<file path="src/rtl/audio_out_pkg.sv">
// audio_out_pkg
// Shared constants and helpers for the multi-channel delta-sigma audio output
// stage (audio_dsm_out and its per-channel modulator audio_dsm_channel).
//   DEFAULT_RATE_DIV : clk cycles per sample period (50 MHz / 48 kHz)
//   LFSR_SEED        : reset value of the dither LFSR
//   LFSR_TAPS        : feedback mask for taps 16,14,13,11 (bit 15 = tap 16)
//   to_offset()      : signed two's complement -> offset binary (MSB invert)
package audio_out_pkg;

    localparam int          DEFAULT_RATE_DIV = 1042;
    localparam logic [15:0] LFSR_SEED        = 16'hACE1;
    localparam logic [15:0] LFSR_TAPS        = 16'hB400;

    // Works on samples up to 32 bits wide; callers truncate the result back
    // to their own width.
    function automatic logic [31:0] to_offset(input logic [31:0] sample,
                                              input int          width);
        to_offset = sample ^ (32'd1 << (width - 1));
    endfunction

endpackage

</file>
<file path="src/rtl/audio_dsm_channel.sv">
// audio_dsm_channel
// One first-order delta-sigma modulator. Each clk cycle the offset-binary
// sample is added to a WIDTH-bit accumulator; the carry out is the output bit.
// Optional dither (macro AUDIO_DSM_DITHER_EN) adds a signed nibble (-8..7) to
// the offset-binary sample and saturates to [0, 2^WIDTH-1].
// Ports:
//   clk, reset : system clock, synchronous active-high reset
//   sample     : current PCM sample, signed two's complement
//   dither     : raw LFSR nibble (only present with AUDIO_DSM_DITHER_EN)
//   bit_out    : registered bitstream output
module audio_dsm_channel
    import audio_out_pkg::*;
#(
    parameter int WIDTH = 16
) (
    input  logic             clk,
    input  logic             reset,
    input  logic [WIDTH-1:0] sample,
`ifdef AUDIO_DSM_DITHER_EN
    input  logic [3:0]       dither,
`endif
    output logic             bit_out
);

    logic [WIDTH-1:0] acc_q, acc_d;
    logic             bit_q, bit_d;
    logic [WIDTH-1:0] u_raw;
    logic [WIDTH-1:0] u;
    logic [WIDTH:0]   sum;
`ifdef AUDIO_DSM_DITHER_EN
    logic signed [4:0]       dither_s;
    logic signed [WIDTH+1:0] dithered;
`endif

    always_comb begin
        u_raw = WIDTH'(to_offset(32'(sample), WIDTH));
`ifdef AUDIO_DSM_DITHER_EN
        dither_s = $signed({1'b0, dither}) - 5'sd8;
        dithered = $signed({2'b00, u_raw})
                 + $signed({{(WIDTH-3){dither_s[4]}}, dither_s});
        // Top bit set means negative; bit WIDTH set means above full scale.
        if (dithered[WIDTH+1]) begin
            u = '0;
        end else if (dithered[WIDTH]) begin
            u = '1;
        end else begin
            u = dithered[WIDTH-1:0];
        end
`else
        u = u_raw;
`endif
        sum   = {1'b0, acc_q} + {1'b0, u};
        acc_d = sum[WIDTH-1:0];
        bit_d = sum[WIDTH];
    end

    always_ff @(posedge clk) begin
        if (reset) begin
            acc_q <= '0;
            bit_q <= 1'b0;
        end else begin
            acc_q <= acc_d;
            bit_q <= bit_d;
        end
    end

    assign bit_out = bit_q;

endmodule

</file>
<file path="src/rtl/audio_dsm_out.sv">
// audio_dsm_out
// Multi-channel 1-bit audio output stage. PCM frames (all channels in one
// word, channel 0 in the LSBs) are pushed over valid/ready into a frame FIFO.
// A rate divider pops one frame per sample period into the current-sample
// registers, which feed one delta-sigma modulator per channel at clk rate.
// An empty FIFO at a sample tick repeats the last sample and sets a sticky
// underrun flag. Optional macro AUDIO_DSM_DITHER_EN adds shared LFSR dither.
// Ports:
//   clk, reset      : system clock, synchronous active-high reset
//   enable          : runs the sample-rate divider (0 clears it, no pops)
//   in_data/in_valid: frame input; in_ready = FIFO not full
//   clear_underrun  : clears underrun (a coincident set wins)
//   underrun        : sticky, FIFO was empty at a sample tick
//   fifo_level      : frames currently stored
//   audio_out       : registered bitstreams, bit n = channel n
module audio_dsm_out
    import audio_out_pkg::*;
#(
    parameter int CHANNELS   = 2,
    parameter int WIDTH      = 16,
    parameter int FIFO_DEPTH = 16,
    parameter int RATE_DIV   = DEFAULT_RATE_DIV
) (
    input  logic                        clk,
    input  logic                        reset,
    input  logic                        enable,
    input  logic [CHANNELS*WIDTH-1:0]   in_data,
    input  logic                        in_valid,
    output logic                        in_ready,
    input  logic                        clear_underrun,
    output logic                        underrun,
    output logic [$clog2(FIFO_DEPTH):0] fifo_level,
    output logic [CHANNELS-1:0]         audio_out
);

    localparam int               PTR_W      = $clog2(FIFO_DEPTH);
    localparam int               CNT_W      = $clog2(RATE_DIV);
    localparam int               FRAME_W    = CHANNELS * WIDTH;
    localparam logic [PTR_W:0]   LEVEL_FULL = (PTR_W + 1)'(FIFO_DEPTH);
    localparam logic [CNT_W-1:0] CNT_LAST   = CNT_W'(RATE_DIV - 1);

    logic [FRAME_W-1:0] mem_q [FIFO_DEPTH];
    logic [FRAME_W-1:0] mem_d [FIFO_DEPTH];
    logic [PTR_W-1:0]   wr_ptr_q, wr_ptr_d;
    logic [PTR_W-1:0]   rd_ptr_q, rd_ptr_d;
    logic [PTR_W:0]     level_q, level_d;
    logic [CNT_W-1:0]   cnt_q, cnt_d;
    logic               underrun_q, underrun_d;
    logic [FRAME_W-1:0] cur_sample_q, cur_sample_d;
    logic               push, pop, tick, empty;
`ifdef AUDIO_DSM_DITHER_EN
    logic [15:0]        lfsr_q, lfsr_d;
`endif

    // in_ready comes straight from the level register, so it never depends
    // combinationally on in_valid.
    assign in_ready = (level_q != LEVEL_FULL);

    always_comb begin
        empty = (level_q == '0);
        push  = in_valid && in_ready;
        tick  = enable && (cnt_q == CNT_LAST);
        pop   = tick && !empty;

        if (!enable || cnt_q == CNT_LAST) begin
            cnt_d = '0;
        end else begin
            cnt_d = cnt_q + CNT_W'(1);
        end

        mem_d = mem_q;
        if (push) begin
            mem_d[wr_ptr_q] = in_data;
        end

        // Depth is a power of two, so the pointers wrap naturally.
        wr_ptr_d = push ? wr_ptr_q + PTR_W'(1) : wr_ptr_q;
        rd_ptr_d = pop  ? rd_ptr_q + PTR_W'(1) : rd_ptr_q;

        case ({push, pop})
            2'b10:   level_d = level_q + (PTR_W + 1)'(1);
            2'b01:   level_d = level_q - (PTR_W + 1)'(1);
            default: level_d = level_q;
        endcase

        cur_sample_d = pop ? mem_q[rd_ptr_q] : cur_sample_q;

        if (tick && empty) begin
            underrun_d = 1'b1;
        end else if (clear_underrun) begin
            underrun_d = 1'b0;
        end else begin
            underrun_d = underrun_q;
        end

`ifdef AUDIO_DSM_DITHER_EN
        lfsr_d = {lfsr_q[14:0], ^(lfsr_q & LFSR_TAPS)};
`endif
    end

    always_ff @(posedge clk) begin
        if (reset) begin
            wr_ptr_q     <= '0;
            rd_ptr_q     <= '0;
            level_q      <= '0;
            cnt_q        <= '0;
            underrun_q   <= 1'b0;
            cur_sample_q <= '0;
`ifdef AUDIO_DSM_DITHER_EN
            lfsr_q       <= LFSR_SEED;
`endif
        end else begin
            wr_ptr_q     <= wr_ptr_d;
            rd_ptr_q     <= rd_ptr_d;
            level_q      <= level_d;
            cnt_q        <= cnt_d;
            underrun_q   <= underrun_d;
            cur_sample_q <= cur_sample_d;
`ifdef AUDIO_DSM_DITHER_EN
            lfsr_q       <= lfsr_d;
`endif
        end
    end

    // Frame storage needs no reset: entries are only read after being written.
    always_ff @(posedge clk) begin
        mem_q <= mem_d;
    end

    assign underrun   = underrun_q;
    assign fifo_level = level_q;

    for (genvar n = 0; n < CHANNELS; n++) begin : g_chan
        audio_dsm_channel #(
            .WIDTH (WIDTH)
        ) u_chan (
            .clk     (clk),
            .reset   (reset),
            .sample  (cur_sample_q[n*WIDTH +: WIDTH]),
`ifdef AUDIO_DSM_DITHER_EN
            .dither  (lfsr_q[(4*n)%16 +: 4]),
`endif
            .bit_out (audio_out[n])
        );
    end

endmodule

</file>
<file path="config.mk">
export PLATFORM = asap7
export DESIGN_NAME = audio_dsm_out
export DESIGN_NICKNAME = d
export VERILOG_FILES = /design/src/rtl/audio_out_pkg.sv /design/src/rtl/audio_dsm_channel.sv /design/src/rtl/audio_dsm_out.sv
export SDC_FILE = /design/constraint.sdc
export NUM_CORES = 1
export LEC_CHECK = 0
export BUFFER_PORTS_ARGS = -buffer_cell BUFx2_ASAP7_75t_R
export CAP_MARGIN = 20
export CELL_PAD_IN_SITES_DETAIL_PLACEMENT = 1
export CELL_PAD_IN_SITES_GLOBAL_PLACEMENT = 1
export CORE_MARGIN = 2.5
export CORE_UTILIZATION = 46
export CORNER = BC
export DETAILED_ROUTE_END_ITERATION = 8
export PLACE_DENSITY = 0.74
export SLEW_MARGIN = 10
export SYNTH_ARGS = -nofsm -noshare
export SYNTH_HDL_FRONTEND = slang
export SYNTH_SLANG_ARGS = --single-unit
export TNS_END_PERCENT = 10
</file>
<file path="constraint.sdc">
# times in ps, capacitances in fF
create_clock -name clk -period 730 [get_ports clk]
set_input_delay 146 -clock clk [delete_from_list [all_inputs] [get_ports clk]]
set_output_delay 146 -clock clk [all_outputs]
set_load 0.5 [all_outputs]
</file>
==> results of run 1 <==
==> through the flow <==
| step | total power [µW] | std cells | utilization [%] | hold WS [ps] |
|---|---|---|---|---|
| final | 3180 | 3523 | 47.8 | 45.5 |
| after global routing | 3260 | 3523 | 47.8 | 46.6 |
| after CTS | 3190 | 3518 | 47.6 | 45.5 |
| after detailed placement | 2240 | 3458 | 46.0 | 44.9 |
| after global placement | 2220 | 3448 | 45.7 | 44.3 |
| after floorplan | 2180 | 3384 | - | 43.4 |
==> metal layers <==
metal	vias up	wire length (µm)	share of wire (%)	track usage, %
M2	16000	3950	42	20.9
M3	1099	4520	48	17.9
M5	0	135	1.4	1.01
M6	0	0	0	0
M4	102	792	8.4	2.18
M7	-	0	0	0
M1	10900	-	-	-
==> placed cells by master (no fill, tap or decap), types with 20 or more instances in the layout <==
cell type    n
AND2x2      53
AO21x1     463
MAJx2       20
BUFx2       47
OA21x2     137
OR3x1      177
NAND2x1    357
XNOR2x2     31
NOR2x1     401
XOR2x2      29
OA211x2    298
AND3x1      83
BUFx16f     38
DFFHQNx1   600
INVx1      330
==> power breakdown <==
group | switching [µW] | internal, µW
clock | 462 | 521
sequential | 138 | 1530
combinational | 208 | 318
total | 808 | 2370
==> area by class of cell <==
type	count	area share (%)
Clock buffer	54	3.12
Clock inverter	6	0.316
Inverter	332	3.36
Multi-Input combinational cell	2164	48.5
Sequential cell	603	40.6
Tap cell	278	1.87
Timing Repair Buffer	86	2.28
==> cell families (layout without fill, tap and decap cells) <==
logic type	after synthesis	in the layout	share of synthesized area (%)
fa+ha+maj	24	24	0.812
compound gates	949	949	22.9
buf+inv	617	478	8.89
simple gates	1129	1129	23.6
flops	603	603	41.5
xor+xnor	62	62	2.35
==> critical path: cells and delay by family (launching register included) <==
kind,cells,cell delay [ps]
compound gates,2,81
simple gates,3,64
flops,1,82
buf+inv,2,140
==> state kept, by name, indices dropped and copies added, names as in the netlist <==
name,flops
mem_q,512
cur_sample_q,32
g_chan.u_chan.acc_q,32
cnt_q,11
fifo_level,5
rd_ptr_q,4
wr_ptr_q,4
g_chan.u_chan.bit_out,2
underrun,1
==> final timing paths <==
check | from | endpoint | slack (ps) | cells past startpoint
setup / recovery | rd_ptr_q[1] | cur_sample_q[24] | 311 | 7
hold reg to reg | mem_q[10] | mem_q[10] | 45 | 2
hold / removal | mem_q[10] | mem_q[10] | 45 | 2
setup reg to reg | rd_ptr_q[1] | cur_sample_q[24] | 311 | 7
==> flow_metrics.env, run 1 <==
export IMPL_fin_nets=3263
export IMPL_hp_class="flop to flop"
export IMPL_slowest_stage="INVx2"
export IMPL_place_gp_congestion=0.545
export IMPL_setup_tns_ps=0
export IMPL_io_buffers=45
export IMPL_synth_area_um2=424
export IMPL_async_flop_share_pct=0
export IMPL_p_per_area_mw_per_mm2=7330
export IMPL_status="completed"
export IMPL_dp_slack_ps=303
export IMPL_start_util_pct=46.6
export IMPL_first_pass_iters=5
export IMPL_synth_top_area_share_pct=41.5
export IMPL_worstPathRequired_ps=795
export IMPL_tritoncts="done"
export IMPL_criticalPathCategory="flop to flop"
export IMPL_critPathCaptureType="flop"
export IMPL_cellLeakagePower_uw=0.295
export IMPL_worstSkewPairLatency_ps=75
export IMPL_mappedNetlistNets=3425
export IMPL_clkTransAtPathRegs_ps=14
export IMPL_hold_buffers=0
export IMPL_yosys_top_cells_count="603 x DFFHQNx1, 463 x AO21x1, 401 x NOR2x1"
export IMPL_die_h_um=35.3
export IMPL_cts_sinks=603
export IMPL_cp_cell_sequence="INVx2 -> BUFx6f -> OA211x2 -> OR3x1 -> AND3x1 -> OR3x1 -> OA211x2"
export IMPL_synth_top_area_cell="DFFHQNx1"
export IMPL_hpwl_mm=5.73
export IMPL_die_x_um=35.3
export IMPL_syn2layout_area_growth_pct=2.40
export IMPL_post_route_period_util_pct=57.3
export IMPL_yosys_warnings=1
export IMPL_layout_drive_gt1_share_pct=23.5
export IMPL_grt_pass1_wl_mm=14.4
export IMPL_cts_max_path_buffers=3
export IMPL_postCtsSetupBuffers=0
export IMPL_drt_initial_drc_count=630
export IMPL_grt_max_degree=90
export IMPL_die_area_mm2=0.00125
export IMPL_synth_area_leaders="DFFHQNx1 42%, AO21x1 9.6%, NOR2x1 8.3%"
export IMPL_regArea_um2=176
export IMPL_maxSlewViolCount=0
export IMPL_synth_most_common_cell="DFFHQNx1"
export IMPL_row_count=111
export IMPL_cap_violations=0
export IMPL_relSlewSlack_pct=25.1
export IMPL_fillers=5788
export IMPL_cpPeakStageDelay_ps=90
export IMPL_coreArea_um2=908
export IMPL_worst_slack_ps=311
export IMPL_synth_area_per_cell_um2=0.125
export IMPL_grt_pass1_vias=26300
export IMPL_hold_viol=0
export IMPL_ant_nets=0
export IMPL_dr_total_vias=28000
export IMPL_cp_arrival_ps=484
export IMPL_drt_vias_per_instance=7.96
export IMPL_final_area_um2=434
export IMPL_routed_wl_mm=9.40
export IMPL_worstPathMaxFanout=69
export IMPL_routedWlPerCell_um=2.67
export IMPL_ios=46
export IMPL_post_route_min_period_ps=419
export IMPL_worst_slew_pin_slew_ps=240
export IMPL_grt_use_total_pct=8.69
export IMPL_rsz0062_at_grt="no"
export IMPL_timing_fmax_mhz=2390
export IMPL_irDropWorstVdd_v=0.00311
export IMPL_setup_viol=0
export IMPL_synth_distinct_cells=41
export IMPL_ctsHtreeMaxLevel=2
export IMPL_yosysSeqAreaShare_pct=41.5
export IMPL_startpoint_type="flop"
export IMPL_syn_instance_count=3384
export IMPL_multiInputGateArea_um2=210
export IMPL_dpl_instance_area_um2=418
export IMPL_clock_skew_ps=9.55
export IMPL_cts_root_buf="BUFx8"
export IMPL_cts_buffers=35
export IMPL_ys_flop_type="DFFHQNx1"
export IMPL_cts_resized_gates=0
export IMPL_n_antenna_cell=0
export IMPL_drc=0
export IMPL_overflow=0
export IMPL_ys_ff_latch=603
No activity file was read; power rests on OpenSTA's default activity.
==> run 2, diff against run 1 <==
==> constraint.sdc (replaced) <==
# times in ps, capacitances in fF
create_clock -name clk -period 390 [get_ports clk]
set_input_delay 78 -clock clk [delete_from_list [all_inputs] [get_ports clk]]
set_output_delay 78 -clock clk [all_outputs]
set_load 0.5 [all_outputs]
==> flow_metrics.env, run 2 (synthesis gave the netlist of run 1 again) <==
export IMPL_die_area_mm2=0.00125
export IMPL_dp_slack_ps=80.2
export IMPL_post_route_period_util_pct=79.0
export IMPL_grt_max_degree=134
export IMPL_n_antenna_cell=0
export IMPL_first_pass_iters=4
export IMPL_setup_tns_ps=0
export IMPL_layout_commonest_cell="DFFHQNx1"
export IMPL_fin_nets=3295
export IMPL_irDropWorstVdd_v=0.00397
export IMPL_cts_max_path_buffers=3
export IMPL_routed_wl_mm=9.60
export IMPL_worstPathRequired_ps=455
export IMPL_coreArea_um2=908
export IMPL_postCtsSetupBuffers=0
export IMPL_cp_cell_sequence="BUFx6f -> OA211x2 -> OR3x1 -> AND3x1 -> OR3x1 -> OA211x2"
export IMPL_grt_pass1_wl_mm=14.6
export IMPL_ios=46
export IMPL_regMostFlops="mem_q"
export IMPL_cap_violations=0
export IMPL_cp_num_cells=6
export IMPL_final_cell_mix="600 x DFFHQNx1, 463 x AO21x1, 401 x NOR2x1"
export IMPL_ctsHtreeMaxLevel=2
export IMPL_hp_class="primary input to flop"
export IMPL_cts_sinks=603
export IMPL_overflow=0
export IMPL_cpPeakStageDelay_ps=73
export IMPL_drt_vias_per_instance=8.00
export IMPL_post_route_min_period_ps=308
export IMPL_relSlewSlack_pct=47.9
export IMPL_worst_slack_ps=82.0
export IMPL_worstSkewPairLatency_ps=73
export IMPL_cp_arrival_ps=373
export IMPL_final_util_pct=47.9
export IMPL_drc=0
export IMPL_critPathCaptureType="flop"
export IMPL_cts_root_buf="BUFx8"
export IMPL_critical_path_buf_inv_count=1
export IMPL_dr_total_vias=28400
export IMPL_layout_drive_gt1_share_pct=24.2
export IMPL_cellLeakagePower_uw=0.295
export IMPL_hold_buffers=0
export IMPL_io_buffers=45
export IMPL_die_x_um=35.3
export IMPL_maxSlewViolCount=0
export IMPL_rsz0062_at_grt="no"
export IMPL_grt_use_total_pct=8.86
export IMPL_hpwl_mm=6.13
export IMPL_syn2layout_area_growth_pct=2.59
export IMPL_row_count=111
export IMPL_slowest_stage="DFFHQNx3"
export IMPL_tritoncts="done"
export IMPL_hold_viol=0
export IMPL_cp_top_family="compound AO/OA/AOI/OAI gates"
export IMPL_place_gp_congestion=0.558
export IMPL_cts_buffers=34
export IMPL_routedWlPerCell_um=2.70
export IMPL_grt_pass1_vias=26600
export IMPL_min_path_cells=4
export IMPL_worst_slew_pin_slew_ps=167
export IMPL_dpl_cell_count=3496
export IMPL_die_h_um=35.3
export IMPL_setup_viol=0
export IMPL_reg2reg_depth=6
export IMPL_cts_resized_gates=0
export IMPL_timing_fmax_mhz=3250
export IMPL_largest_register_ff_count=512
export IMPL_drt_initial_drc_count=702
export IMPL_final_cells=3556
export IMPL_criticalPathCategory="flop to flop"
export IMPL_ant_nets=0
export IMPL_clkTransAtPathRegs_ps=14
export IMPL_p_per_area_mw_per_mm2=13700
export IMPL_start_util_pct=46.6
export IMPL_startpoint_type="flop"
export IMPL_clock_skew_ps=9.13
export IMPL_top_regs="mem_q (512), cur_sample_q (32), g_chan.u_chan.acc_q (32)"
export IMPL_status="completed"
export IMPL_worstPathMaxFanout=77
==> run 2: cell count changes in the layout (fill, tap and decap cells not counted), moves of 2 or more <==
cell / change
BUFx3: +29
BUFx6f: +15
BUFx16f: -8
BUFx12f: -2
BUFx4f: -2
INVx3: +2
==> run 2: final cells by class <==
type,count,area (µm²)
clock inverters,7,0.685
clock buffers,53,13.5
flip-flops and latches,603,176
repair buffers,119,11.4
inverters,332,14.6
multi-input cells,2164,210
well taps,278,8.11
fillers,5764,473
==> run 2: report_power, final <==
| part | switching (µW) | internal (µW) |
|---|---|---|
| registers | 259 | 2870 |
| logic | 398 | 597 |
| clock network | 853 | 970 |
==> run 2: final timing paths <==
check                                    start  slack (ps)         endpoint
worst max-delay path               rd_ptr_q[0]          82  cur_sample_q[0]
worst min-delay path            clear_underrun          35         underrun
worst max register to register     rd_ptr_q[0]          82  cur_sample_q[0]
worst min register to register       mem_q[10]          45        mem_q[10]
==> run 2: per-layer routing <==
| layer | wire length, µm | track usage (%) | share of wire, % |
|---|---|---|---|
| M7 | 0 | 0 | 0 |
| M2 | 4060 | 21.6 | 42 |
| M5 | 134 | 1.04 | 1.4 |
| M4 | 767 | 1.81 | 8.0 |
| M6 | 0 | 0 | 0 |
| M3 | 4640 | 18.3 | 48 |
==> run 2: tightest hold or removal path: cells and delay by family <==
kind / cells / cell delay (ps)
compound gates: 1 / 12
simple gates: 1 / 13
buf+inv: 2 / 14
==> run 2: metrics by stage <==
| step | hold WS (ps) | area, µm² | power (µW) |
|---|---|---|---|
| after floorplan | 43.4 | 424 | 4080 |
| after global placement | 44.9 | 420 | 4170 |
| after detailed placement | 45.1 | 420 | 4200 |
| after CTS | 27.8 | 434 | 5960 |
| after global routing | 30.5 | 434 | 6090 |
| final | 35.3 | 434 | 5940 |
==> run 3, diff against run 2 <==
==> constraint.sdc (replaced) <==
# times in ps, capacitances in fF
create_clock -name clk -period 300 [get_ports clk]
set_input_delay 60 -clock clk [delete_from_list [all_inputs] [get_ports clk]]
set_output_delay 60 -clock clk [all_outputs]
set_load 0.5 [all_outputs]
==> flow_metrics.env, run 3 (synthesis gave the netlist of run 1 again) <==
export IMPL_cts_buffers=34
export IMPL_relSlewSlack_pct=6.99
export IMPL_p_per_area_mw_per_mm2=17700
export IMPL_worstPathMaxFanout=124
export IMPL_cellLeakagePower_uw=0.302
export IMPL_row_count=111
export IMPL_cts_sinks=603
export IMPL_whs_ps=15.4
export IMPL_first_pass_iters=4
export IMPL_place_gp_congestion=0.552
export IMPL_post_route_min_period_ps=325
export IMPL_ios=46
export IMPL_clkTransAtPathRegs_ps=13
export IMPL_layout_commonest_cell="DFFHQNx1"
export IMPL_worst_slew_pin_slew_ps=298
export IMPL_start_util_pct=46.6
export IMPL_cp_arrival_ps=393
export IMPL_dpl_instance_area_um2=424
export IMPL_multiInputGateArea_um2=210
export IMPL_clock_skew_ps=9.06
export IMPL_dp_slack_ps=21.9
export IMPL_violations="setup timing"
export IMPL_worst_slack_ps=-25.3
export IMPL_setup_viol=7
export IMPL_die_area_mm2=0.00125
export IMPL_timing_fmax_mhz=3070
export IMPL_startpoint_type="flop"
export IMPL_largest_register_ff_count=512
export IMPL_coreArea_um2=908
export IMPL_syn2layout_area_growth_pct=3.59
export IMPL_critPathCaptureType="flop"
export IMPL_grt_max_degree=125
export IMPL_final_area_um2=439
export IMPL_hpwl_mm=6.23
export IMPL_ctsHtreeMaxLevel=2
export IMPL_routedWlPerCell_um=2.64
export IMPL_maxSlewViolCount=0
export IMPL_hold_viol=0
export IMPL_die_x_um=35.3
export IMPL_regArea_um2=176
export IMPL_cts_root_buf="BUFx8"
export IMPL_tritoncts="done"
export IMPL_grt_use_total_pct=8.74
export IMPL_drc=0
export IMPL_hold_buffers=0
export IMPL_cap_violations=0
export IMPL_setup_tns_ps=-129
export IMPL_die_h_um=35.3
export IMPL_rsz0062_at_grt="no"
export IMPL_top_regs="mem_q (512), cur_sample_q (32), g_chan.u_chan.acc_q (32)"
export IMPL_criticalPathCategory="flop to flop"
export IMPL_n_antenna_cell=0
export IMPL_fin_nets=3325
export IMPL_grt_pass1_wl_mm=14.4
export IMPL_dr_total_vias=28400
export IMPL_irDropWorstVdd_v=0.00616
export IMPL_layout_drive_gt1_share_pct=24.8
export IMPL_hp_class="primary input to flop"
export IMPL_postCtsSetupBuffers=0
export IMPL_cts_max_path_buffers=3
export IMPL_regMostFlops="mem_q"
export IMPL_status="complete, but fails checks"
export IMPL_drt_vias_per_instance=7.94
export IMPL_overflow=0
export IMPL_grt_pass1_vias=26700
export IMPL_final_cell_mix="600 x DFFHQNx1, 463 x AO21x1, 401 x NOR2x1"
export IMPL_worstPathRequired_ps=368
export IMPL_worstSkewPairLatency_ps=74
export IMPL_io_buffers=45
export IMPL_routed_wl_mm=9.46
export IMPL_fillers=5848
export IMPL_post_route_period_util_pct=108
export IMPL_ant_nets=0
export IMPL_drt_initial_drc_count=676
export IMPL_cts_resized_gates=0
run 3: cell types whose count changed in the layout (fill, tap and decap cells not counted):
cell	change
BUFx16f	+2
BUFx2	-3
BUFx24	+2
BUFx3	+13
BUFx4f	-2
BUFx6f	+15
INVx3	+3
INVx5	-1
INVx6	-1
INVx8	-1
run 3: where the power goes:
| part | internal [µW] | switching (µW) |
|---|---|---|
| clock | 1290 | 1100 |
| sequential | 3730 | 338 |
| combinational | 779 | 512 |
run 3: cell type report:
cell class	count	area share [%]
multi-input combinational	2164	47.9
sequential	603	40.1
timing repair buffer	149	3.55
inverter	332	3.32
clock buffer	50	3.12
tap	278	1.85
clock inverter	7	0.123
run 3: worst paths after layout:
path	slack [ps]	endpoint	start	cells past startpoint
hold / removal	15	underrun	clear_underrun	4
setup reg to reg	-25	cur_sample_q[5]	rd_ptr_q[0]	6
setup / recovery	-25	cur_sample_q[5]	rd_ptr_q[0]	6
hold reg to reg	46	mem_q[53]	mem_q[53]	2
run 3: stage by stage:
| stage | utilization, % | std cells | total power, µW |
|---|---|---|---|
| finish | 48.3 | 3583 | 7740 |
| global route | 48.3 | 3583 | 7930 |
| CTS | 48.3 | 3583 | 7770 |
| detailed placement | 46.8 | 3526 | 5460 |
| global placement | 46.8 | 3526 | 5420 |
| floorplan | - | 3384 | 5310 |
run 3: metal layers:
metal	part of all wire (%)	track usage [%]	wire length [µm]	vias up
M1	-	-	-	11000
M2	42	21.2	3940	16200
M3	49	18.1	4630	1153
M4	8.0	1.77	754	98
M5	1.4	1.05	130	0
M6	0	0	0	0
M7	0	0	0	-
run 3: worst max-delay path: stages (launching register included):
cell and delay (ps):
DFFHQNx3 62, BUFx24 30, OA211x2 56, OR3x1 21, AND3x1 13, OR3x1 19
OA211x2 25
